## config.mk

```make
export PLATFORM = ihp-sg13g2
export DESIGN_NAME = seg_display_arbiter
export DESIGN_NICKNAME = d
export VERILOG_FILES = /design/src/rtl/seg_display_arbiter.sv
export SDC_FILE = /design/constraint.sdc
export NUM_CORES = 1
export LEC_CHECK = 0
export BUFFER_PORTS_ARGS = -buffer_cell sg13g2_buf_2
export CORE_ASPECT_RATIO = 1.5
export CORE_MARGIN = 22
export CORE_UTILIZATION = 50
export CTS_CLUSTER_DIAMETER = 120
export DETAILED_ROUTE_END_ITERATION = 7
export PLACE_DENSITY = 0.88
export SYNTH_ARGS = -nofsm -noshare
export SYNTH_HDL_FRONTEND = slang
export SYNTH_SLANG_ARGS = --single-unit
export TNS_END_PERCENT = 10
```

## constraint.sdc

```tcl
create_clock -name CLK -period 1.6 [get_ports CLK]
set_clock_uncertainty 0.05 [all_clocks]
set_input_delay 0.08 -clock CLK [delete_from_list [all_inputs] [get_ports CLK]]
set_output_delay 0.08 -clock CLK [all_outputs]
set_load 0.05 [all_outputs]
```

## src/rtl/seg_display_arbiter.sv

```systemverilog
// Two-requester arbiter for a shared 4-digit multiplexed 7-segment display.
// SEG_ARB_ANTIGHOST_EN inserts one blank cycle at each digit change.
module seg_display_arbiter #(
    parameter int SCAN_DIV   = 100000,
    parameter int HOLD_TICKS = 500
) (
    input  logic        CLK,
    input  logic        RSTN,
    input  logic        req_a,
    input  logic        req_b,
    input  logic [31:0] data_a,
    input  logic [31:0] data_b,
    output logic        gnt_a,
    output logic        gnt_b,
    output logic [7:0]  seg,
    output logic [3:0]  an
);

    localparam int DIV_W  = (SCAN_DIV > 1) ? $clog2(SCAN_DIV) : 1;
    localparam int HOLD_W = $clog2(HOLD_TICKS + 1);

    typedef enum logic [1:0] {IDLE, OWN_A, OWN_B} state_t;

    state_t              state;
    state_t              state_nxt;
    logic                last_b;
    logic [DIV_W-1:0]    div;
    logic [1:0]          idx;
    logic [HOLD_W-1:0]   hold;
    logic                tick;
    logic                hold_full;
    logic [7:0]          seg_nxt;
    logic [3:0]          an_nxt;

    assign tick      = (div == DIV_W'(SCAN_DIV - 1));
    assign hold_full = (hold == HOLD_W'(HOLD_TICKS));

    function automatic logic [7:0] pick_byte(input logic [31:0] d, input logic [1:0] i);
        logic [7:0] b;
        case (i)
            2'd0:    b = d[31:24];
            2'd1:    b = d[23:16];
            2'd2:    b = d[15:8];
            default: b = d[7:0];
        endcase
        return b;
    endfunction

    function automatic logic [3:0] an_of(input logic [1:0] i);
        logic [3:0] a;
        case (i)
            2'd0:    a = 4'b0111;
            2'd1:    a = 4'b1011;
            2'd2:    a = 4'b1101;
            default: a = 4'b1110;
        endcase
        return a;
    endfunction

    always_comb begin
        state_nxt = state;
        unique case (state)
            IDLE: begin
                if (req_a && req_b)  state_nxt = last_b ? OWN_A : OWN_B;
                else if (req_a)      state_nxt = OWN_A;
                else if (req_b)      state_nxt = OWN_B;
            end
            OWN_A: begin
                if (!req_a)                  state_nxt = req_b ? OWN_B : IDLE;
                else if (req_b && hold_full) state_nxt = OWN_B;
            end
            OWN_B: begin
                if (!req_b)                  state_nxt = req_a ? OWN_A : IDLE;
                else if (req_a && hold_full) state_nxt = OWN_A;
            end
            default: state_nxt = IDLE;
        endcase
    end

    // Display follows the post-edge owner so grant and pattern switch together.
    always_comb begin
        seg_nxt = 8'hFF;
        an_nxt  = 4'hF;
        unique case (state_nxt)
            OWN_A: begin
                seg_nxt = pick_byte(data_a, idx);
                an_nxt  = an_of(idx);
            end
            OWN_B: begin
                seg_nxt = pick_byte(data_b, idx);
                an_nxt  = an_of(idx);
            end
            default: ;
        endcase
`ifdef SEG_ARB_ANTIGHOST_EN
        if (tick) begin
            seg_nxt = 8'hFF;
            an_nxt  = 4'hF;
        end
`endif
    end

    always_ff @(posedge CLK) begin
        if (!RSTN) begin
            state  <= IDLE;
            last_b <= 1'b1;
            gnt_a  <= 1'b0;
            gnt_b  <= 1'b0;
            seg    <= 8'hFF;
            an     <= 4'hF;
            div    <= '0;
            idx    <= 2'd0;
            hold   <= '0;
        end else begin
            state <= state_nxt;
            gnt_a <= (state_nxt == OWN_A);
            gnt_b <= (state_nxt == OWN_B);
            seg   <= seg_nxt;
            an    <= an_nxt;
            div   <= tick ? '0 : div + 1'b1;
            if (tick) idx <= idx + 2'd1;
            if (state_nxt == OWN_A)      last_b <= 1'b0;
            else if (state_nxt == OWN_B) last_b <= 1'b1;
            if (state_nxt != state || state_nxt == IDLE) hold <= '0;
            else if (tick && !hold_full)                 hold <= hold + 1'b1;
        end
    end

endmodule

```

-- Yosys cells after proc, flatten, opt, wreduce, memory -nomap -nowiden
Cells that the tools add are included.
- word-level logic and storage cells: 53
- output and inout bits: 14
- flip-flop bits (word level): 45
- input bits: 68
- muxes and demuxes: 17
- equality and inequality tests: 9
- reduce and logical (&&, ||, !) cells: 14
- bitwise operators: 1
- add/sub/neg operators: 3
- operator list (cell ; number):
    8-bit case mux with 3 select lines ; 2
    2-bit two-way mux ; 9
    17-bit by 1-bit adder with 17-bit output, second input constant ; 1
    17-bit == test, second input constant ; 1
    8-bit case mux with 2 select lines ; 1
    4-bit case mux with 3 select lines ; 1
    9-bit by 1-bit adder with 9-bit output, second input constant ; 1
    9-bit == test, second input constant ; 1
    2-bit by 1-bit == test with 1-bit output, second input constant ; 3
    2-bit == test, second input constant ; 3
    2-bit logical NOT ; 3
    2-bit case mux with 3 select lines ; 1
    2-bit OR reduction ; 3
    1-bit logical AND ; 4
    1-bit two-way mux ; 3
    2-bit by 1-bit adder with 2-bit output, second input constant ; 1
    2-bit != test ; 1
    2-bit AND reduction ; 1
    2-bit nonzero test ; 1
    1-bit logical NOT ; 1
    1-bit logical OR ; 1
    1-bit inverter ; 1

-- Logic depth before layout (Yosys ltp)
Gate-level depths: netlist of run 1.
- word-level depth: 8
- gate-level depth with buffers: 7
- mapped depth without buffers: 5

-- Worst setup path after synthesis of run 1
Ideal clock, no wire load.
- kind: register to register
- start: register hold[5]
- end: register hold[6]
- library setup time: 0.138 ns
- data arrival time: 1.199 ns
- period minus slack after synthesis: 1.387 ns
- path slack: 0.213 ns
- data required time: 1.412 ns
- path buffers: 2
- stages on the path, launching flop included: 8
- cell sequence: dfrbpq_1 -> nand4_1 -> nor4_2 -> a22oi_1 -> buf_4 -> nand2b_1 -> buf_4 -> a221oi_1
- longest elaborated chain between the ends: 8
- elaborated cells between the ends (all ways): 15
- classes of those cells: 1 x add/sub; 2 x eq/ne; 5 x mux; 7 x reduce/logical
- RTL lines (element ; RTL line ; text):
    start, declared ; 29 ; logic [HOLD_W-1:0] hold;
    start signal, assigned ; 125 ; else if (tick && !hold_full) hold <= hold + 1'b1;
    9-bit == test ; 36 ; assign hold_full = (hold == HOLD_W'(HOLD_TICKS));
    1-bit logical AND, on equally long branches ; 74, 70 ;
    2-bit two-way mux, on equally long branches ; 74, 70 ;
    2-bit two-way mux, on equally long branches ; 73, 69 ;
    2-bit case mux with 3 select lines ; 62 ; unique case (state)
    2-bit != test / 2-bit logical NOT (equally long branches) ; 124 ; if (state_nxt != state || state_nxt == IDLE) hold <= '0;
    1-bit logical OR ; 124 ;
    2-bit OR reduction (no line) ; n/a ;
Parallel ways exist; a longest one is shown, timed or not.
A chain may end at the register's enable or synchronous reset.

-- Worst setup path in the final report of run 1
- start: register div[13]
- end: register idx[1]
- longest elaborated chain between the ends: 1
- RTL lines (element ; RTL line ; text):
    start, declared ; 27 ; logic [DIV_W-1:0] div;
    start signal, assigned ; 120 ; div <= tick ? '0 : div + 1'b1;
    17-bit == test ; 35 ; assign tick = (div == DIV_W'(SCAN_DIV - 1));
    end signal, assigned ; 121 ; if (tick) idx <= idx + 2'd1;
    end, declared ; 28 ; logic [1:0] idx;
No other way between the ends.

==> results of run 1 <==
[registers in the layout (all words and copies together) (netlist names)]
signal and cells:
an 4, div 17, gnt_a 1, gnt_b 1, hold 9, idx 2, last_b 1, seg 8
[repair_timing]
item,4_1_cts,5_1_grt
endpoints found under the hold margin,1,0
hold buffers,1,0
gates resized for setup,0,0
setup buffers,0,0
[cells by family (layout without fill, tap and decap cells)]
kind of cell	after synthesis	count (layout)	synth area share
buffers and inverters	24	130	0.0387
other	1	43	0.00158
AO/OA/AOI/OAI	30	30	0.0753
multiplexers	16	16	0.133
XOR/XNOR	15	15	0.0473
flip-flops	43	43	0.458
AND/OR/NAND/NOR	120	120	0.247
[how the worst min path moves through the flow]
| stage | start | end | slack (ns) | cells after the start |
|---|---|---|---|---|
| after detailed placement | RSTN | gnt_b | 0.24 | 2 |
| after CTS | req_b | gnt_b | 0.15 | 4 |
| final | req_b | gnt_b | 0.17 | 4 |
| after floorplan | RSTN | gnt_b | 0.12 | 1 |
| after global routing | req_b | gnt_b | 0.17 | 4 |
| after global placement | RSTN | gnt_b | 0.24 | 2 |
[report_power, final]
group	switching [W]	total [W]	internal, W
registers	0.0000113	0.00147	0.00146
logic	0.000128	0.000230	0.000102
clock network	0.000230	0.000446	0.000216
total	0.000369	0.00214	0.00178
[cell usage after synthesis (all sizes together)]
cell    number
a221oi      10
nand2b      11
nand3b      11
buf         14
xor2         7
a21oi        3
o21ai       12
nor4         4
dfrbpq      43
or2          3
and2         6
nor2b        1
nor3         1
or3          8
a22oi        2
xnor2        8
tiehi        1
nand4        8
or4          1
nand2       15
nand3       27
nor2        23
inv         10
mux4        16
and3         1
a21o         3
[layout by cell type, fill, tap and decap left out, drive strengths merged]
master and instances:
a21o 3, a21oi 3, a221oi 10, a22oi 2, and2 6, and3 1
buf 114, dfrbpq 43, dlygate4sd3 1, inv 15, mux4 16, nand2 15
nand2b 11, nand3 27, nand3b 11, nand4 8, nor2 23, nor2b 1
nor3 1, nor4 4, o21ai 12, or2 3, or3 8, or4 1
tiehi 43, xnor2 8, xor2 7
[per-layer routing]
metal   track usage  vias up  routed length [um]
Metal1            -     1217                   -
Metal2        0.229     1057                6670
Metal3       0.0813       74                3460
Metal4      0.00214        0                 473
Metal5            0        -                   0
[through the flow]
stage          total power (W)  worst slack, ns
2_1_floorplan          0.00161            0.213
3_3_place_gp           0.00170            0.237
3_5_place_dp           0.00171            0.159
4_1_cts                0.00215            0.145
5_1_grt                0.00221           0.0230
6_report               0.00214            0.146
[worst reg2reg max path, stage delays in order, from the launching register on]
cell and delay [ns]:
dfrbpq_1 0.22, or2_1 0.12, nor4_1 0.24, nand3_1 0.18, buf_1 0.16, buf_1 0.13
nand3b_1 0.12, a21oi_1 0.11
[final cells by class]
type                    count  area [um^2]  share of cell area
multi-input cells         181         2310               0.393
flip-flops and latches     43         2110               0.359
repair buffers            106          933               0.159
tie cells                  43          312              0.0532
clock buffers               9          131              0.0222
inverters                  10         54.4             0.00927
clock inverters             5         27.2             0.00464
==> impl_metrics.csv, run 1 <==
group,metric,value,unit
global_route,overflow,0,
worst_setup_path,crit_chain,"or2_1 > nor4_1 > nand3_1 > buf_1 > buf_1 > nand3b_1 > a21oi_1",
clock_tree,root_buffer,"buf_4",
clock_tree,cts_buffer_depth,2,
power_and_ir_drop,p_per_area,365,nW/um^2
placed_design,place.detailed.hpwl,9110,um
power_and_ir_drop,power_leakage,218,nW
logic_synthesis,synth_top_area_frac,0.458,
sta,fmax,0.688,GHz
finish,finalInstanceArea,5870,um^2
clock_tree,cts_made_buffers,9,
drt,drc,0,
sta,finalSetupTns,0,ns
placed_design,placed_cell_area,5700,um^2
logic_synthesis,synthTopCellsByArea,"dfrbpq_1, mux4_1, nand3_1",
logic_synthesis,ys_types,30,
power_and_ir_drop,ir_drop,3.67,mV
sta,final_max_slew_viol_count,0,
clock_tree,clk_pin_slew_worst_paths,0.04,ns
worst_setup_path,regToRegSetupSlack,0.15,ns
logic_synthesis,synth_seq_cells,43,
drt,drt_iter0_markers,160,
worst_setup_path,critPathKind,"reg -> reg",
drt,drt-pass1-iter-count,4,
sta,hold_viol,0,
floorplan,rows,30,
worst_setup_path,startpoint_type,"register",
drt,routed_via_density,5.91,
worst_setup_path,cp_num_cells,7,
global_route,grt_antenna_before_repair,0,
floorplan,io_pins,82,
global_route,grt_pass1_vias,2209,
worst_setup_path,slowest_stage,"nor4_1",
logic_synthesis,netlist_area,4600,um^2
sta,fin_crit_sh,0.909,
drt,num_vias,2348,
floorplan,taps,0,
global_route,track_usage,0.0741,
worst_setup_path,crit_fanout,8,
floorplan,start_util,0.522,
worst_setup_path,r2r-end,"idx[1]",
worst_setup_path,required,1.64,ns
floorplan,die_h,161,um
worst_setup_path,crit-reg2reg-launch,"div[13]",
clock_tree,cts_tree,"done",
finish,utilization,0.666,
placed_design,gp_congestion,0.503,
placed_design,portBuffers,81,
clock_tree,cts_sinks,43,
placed_design,post-place-cells,382,
sta,tightest_slew,0.289,ns
finish,area_growth,27.7,%
logic_synthesis,yosys_warnings,1,
global_route,grt_max_degree,9,
worst_setup_path,crit_buf_inv,2,
sta,rsz0062_at_grt,"no",
clock_tree,htree_levels,3,
global_route,grt_pass1_wl,15600,um
finish,layout-drive-gt1-share,0.244,
finish,fin_cells,397,
sta,slew_headroom,0.885,
finish,antenna_cells,0,
hold_path,holdCritPathClass,"in -> reg",
sta,period_minus_slack,1.45,ns
drt,wl_per_cell,26.7,um
finish,fillers,409,
worst_setup_path,cp_common_cell,"buf_1",
clock_tree,insertion_delay,0.22,ns
sta,drv_fanout,0,
sta,timing.hold.ws,0.169,ns
worst_setup_path,crit_end,"idx[1]",
worst_setup_path,cp_top_family,"simple AND/OR/NAND/NOR gates",
logic_synthesis,seq_area_frac_synth,0.458,
worst_setup_path,end_kind,"register",
finish,nets,462,
drt,routed_wl,10600,um
run,maxCapViolations,0,
worst_setup_path,max_stage_delay,0.24,ns
drt,ant_nets,0,
floorplan,dieWidth,122,um
worst_setup_path,reg2reg_depth,7,
logic_synthesis,synthCells,249,
worst_setup_path,critPathArrivalTime,1.49,ns
logic_synthesis,synth.avg_cell_area,18.5,um^2
sta,setup_viol,0,
logic_synthesis,yosys.area.top_type,"dfrbpq_1",
floorplan,core,8820,um^2
worst_setup_path,startpoint,"div[13]",
outcome,outcome,"complete, no violations",
floorplan,dieArea,19700,um^2
Power figures use the tool's default switching activity.
==> run 2: changes to the inputs <==
- CORE_UTILIZATION: 50 -> 32
- PLACE_DENSITY: 0.88 -> 0.63
==> run 2 against run 1 <==
Compared with the run above:
- die area increased by 37%
- sequential share of layout area is 0.55 points lower
- largest power group unchanged
- critical path depth fell by 1
- core utilization fell by 24 points
- non-clock buffer count shrank 1
- global-route usage fell by 2.1 points
- combinational power down 2%
==> impl_metrics.csv, run 2 (same netlist as run 1, synthesis figures left out) <==
group,metric,value,unit
global_route,grt.busiest_layer,"Metal2",
clock_tree,cts_sinks,43,
power_and_ir_drop,power,0.00240,W
clock_tree,cts_hold_buf,0,
sta,hold_viol,0,
finish,fillers,885,
power_and_ir_drop,switchingPower,0.000409,W
placed_design,place.detailed.hpwl,8880,um
worst_setup_path,startpoint_type,"register",
worst_setup_path,max_stage_delay,0.26,ns
global_route,overflow,0,
finish,multi_input_area,2320,um^2
global_route,grt_max_degree,9,
global_route,grt_pass1_wl,15500,um
hold_path,holdCritPathClass,"in -> reg",
power_and_ir_drop,ir_drop,3.51,mV
finish,layout_commonest_cell,"buf_2",
floorplan,taps,0,
sta,drv_fanout,0,
sta,timing.hold.ws,0.0591,ns
worst_setup_path,crit_fanout,8,
worst_setup_path,crit_buf_inv,1,
sta,fmax,0.703,GHz
outcome,outcome,"complete, no violations",
placed_design,dpl_worst_slack,0.143,ns
drt,ant_nets,0,
worst_setup_path,crit_chain,"or2_1 > nor4_1 > nand3_1 > buf_1 > or3_1 > a221oi_1",
worst_setup_path,critPathKind,"reg -> reg",
placed_design,portBuffers,81,
sta,finalSetupTns,0,ns
drt,routed_wl,10400,um
finish,nets,461,
clock_tree,root_buffer,"buf_8",
clock_tree,htree_levels,3,
global_route,grt_antenna_before_repair,0,
clock_tree,clk_pin_slew_worst_paths,0.03,ns
floorplan,start_util,0.329,
sta,period_minus_slack,1.42,ns
clock_tree,insertion_delay,0.17,ns
global_route,track_usage,0.0531,
clock_tree,post-cts-setup-buffers,0,
drt,drc,0,
floorplan,core,14000,um^2
floorplan,die_h,191,um
global_route,gr-usage-metal4,0,
floorplan,io_pins,82,
floorplan,dieWidth,142,um
power_and_ir_drop,p_per_area,402,nW/um^2
finish,max_flop_register,"div",
clock_tree,cts_made_buffers,9,
placed_design,gp_congestion,0.518,
worst_setup_path,cp_top_family,"simple AND/OR/NAND/NOR gates",
power_and_ir_drop,swShare,0.171,
drt,drt_iter0_markers,236,
drt,wl_per_cell,26.3,um
finish,area_growth,29.6,%
worst_setup_path,required,1.59,ns
finish,largest_register_ffs,17,
power_and_ir_drop,p_comb_frac,0.094,
clock_tree,cts_buffer_depth,2,
sta,slew_headroom,0.891,
drt,metal4_length,347,um
power_and_ir_drop,p_int,0.00199,W
sta,setup_viol,0,
global_route,grt_util_metal2,0.163,
worst_setup_path,critPathArrivalTime,1.41,ns
floorplan,dieArea,27100,um^2
worst_setup_path,end_kind,"register",
finish,seqCellArea,2110,um^2
sta,fin_crit_sh,0.889,
sta,setup_slack,0.178,ns
drt,wl_metal2,6730,um
drt,drt-pass1-iter-count,4,
global_route,grt_pass1_vias,2232,
power_and_ir_drop,p_seq_frac,0.615,
clock_tree,cts_resized,0,
finish,layout-drive-gt1-share,0.253,
drt,routed_via_density,5.81,
finish,antenna_cells,0,
clock_tree,cts_tree,"done",
global_route,use_metal3,0.0616,
finish,final_cell_mix,"buf_2, dfrbpq_1, tiehi",
finish,reg_top3,"div: 17 flops, hold: 9 flops, seg: 8 flops",
drt,num_vias,2302,
floorplan,rows,38,
power_and_ir_drop,power_leakage,524,nW
sta,rsz0062_at_grt,"no",
sta,tightest_slew,0.273,ns
power_and_ir_drop,clockPowerShare,0.291,
worst_setup_path,slowest_stage,"nor4_1",
drt,dr_wl_metal3,3320,um
run,maxCapViolations,0,
sta,final_max_slew_viol_count,0,
## run 2: cell type report
type / instances / share of cell area
sequential: 43 / 0.353
tie: 43 / 0.0523
clock inverter: 5 / 0.00456
inverter: 10 / 0.00913
multi-input combinational: 181 / 0.389
timing repair buffer: 105 / 0.156
clock buffer: 9 / 0.0356
## run 2: power by group through the flow
stage,Sequential [W],Combinational [W],Clock (W)
floorplan,0.00152,0.0000911,0
global placement,0.00149,0.000221,0
detailed placement,0.00149,0.000224,0
CTS,0.00147,0.000225,0.000716
global route,0.00148,0.000246,0.000756
finish,0.00147,0.000225,0.000697
## run 2: path summary, 6_finish.rpt
path / to / slack, ns / start / cells past startpoint
worst max-delay path: hold[2] / 0.18 / div[13] / 6
worst min-delay path: gnt_b / 0.06 / RSTN / 2
worst max register to register: hold[2] / 0.18 / div[13] / 6
worst min register to register: div[4] / 0.26 / div[4] / 2
## run 2: layer usage
metal / up-vias / part of all wire
Metal1: 1212 / -
Metal2: 1016 / 0.65
Metal3: 74 / 0.32
Metal4: 0 / 0.033
Metal5: - / 0
## run 2: through the flow
stage          instance area (um^2)  cells   util
6_report                       5960    396  0.426
5_1_grt                        5960    396  0.426
4_1_cts                        5950    396  0.425
3_5_place_dp                   5710    382  0.408
3_3_place_gp                   5710    382  0.408
2_1_floorplan                  4900    291      -
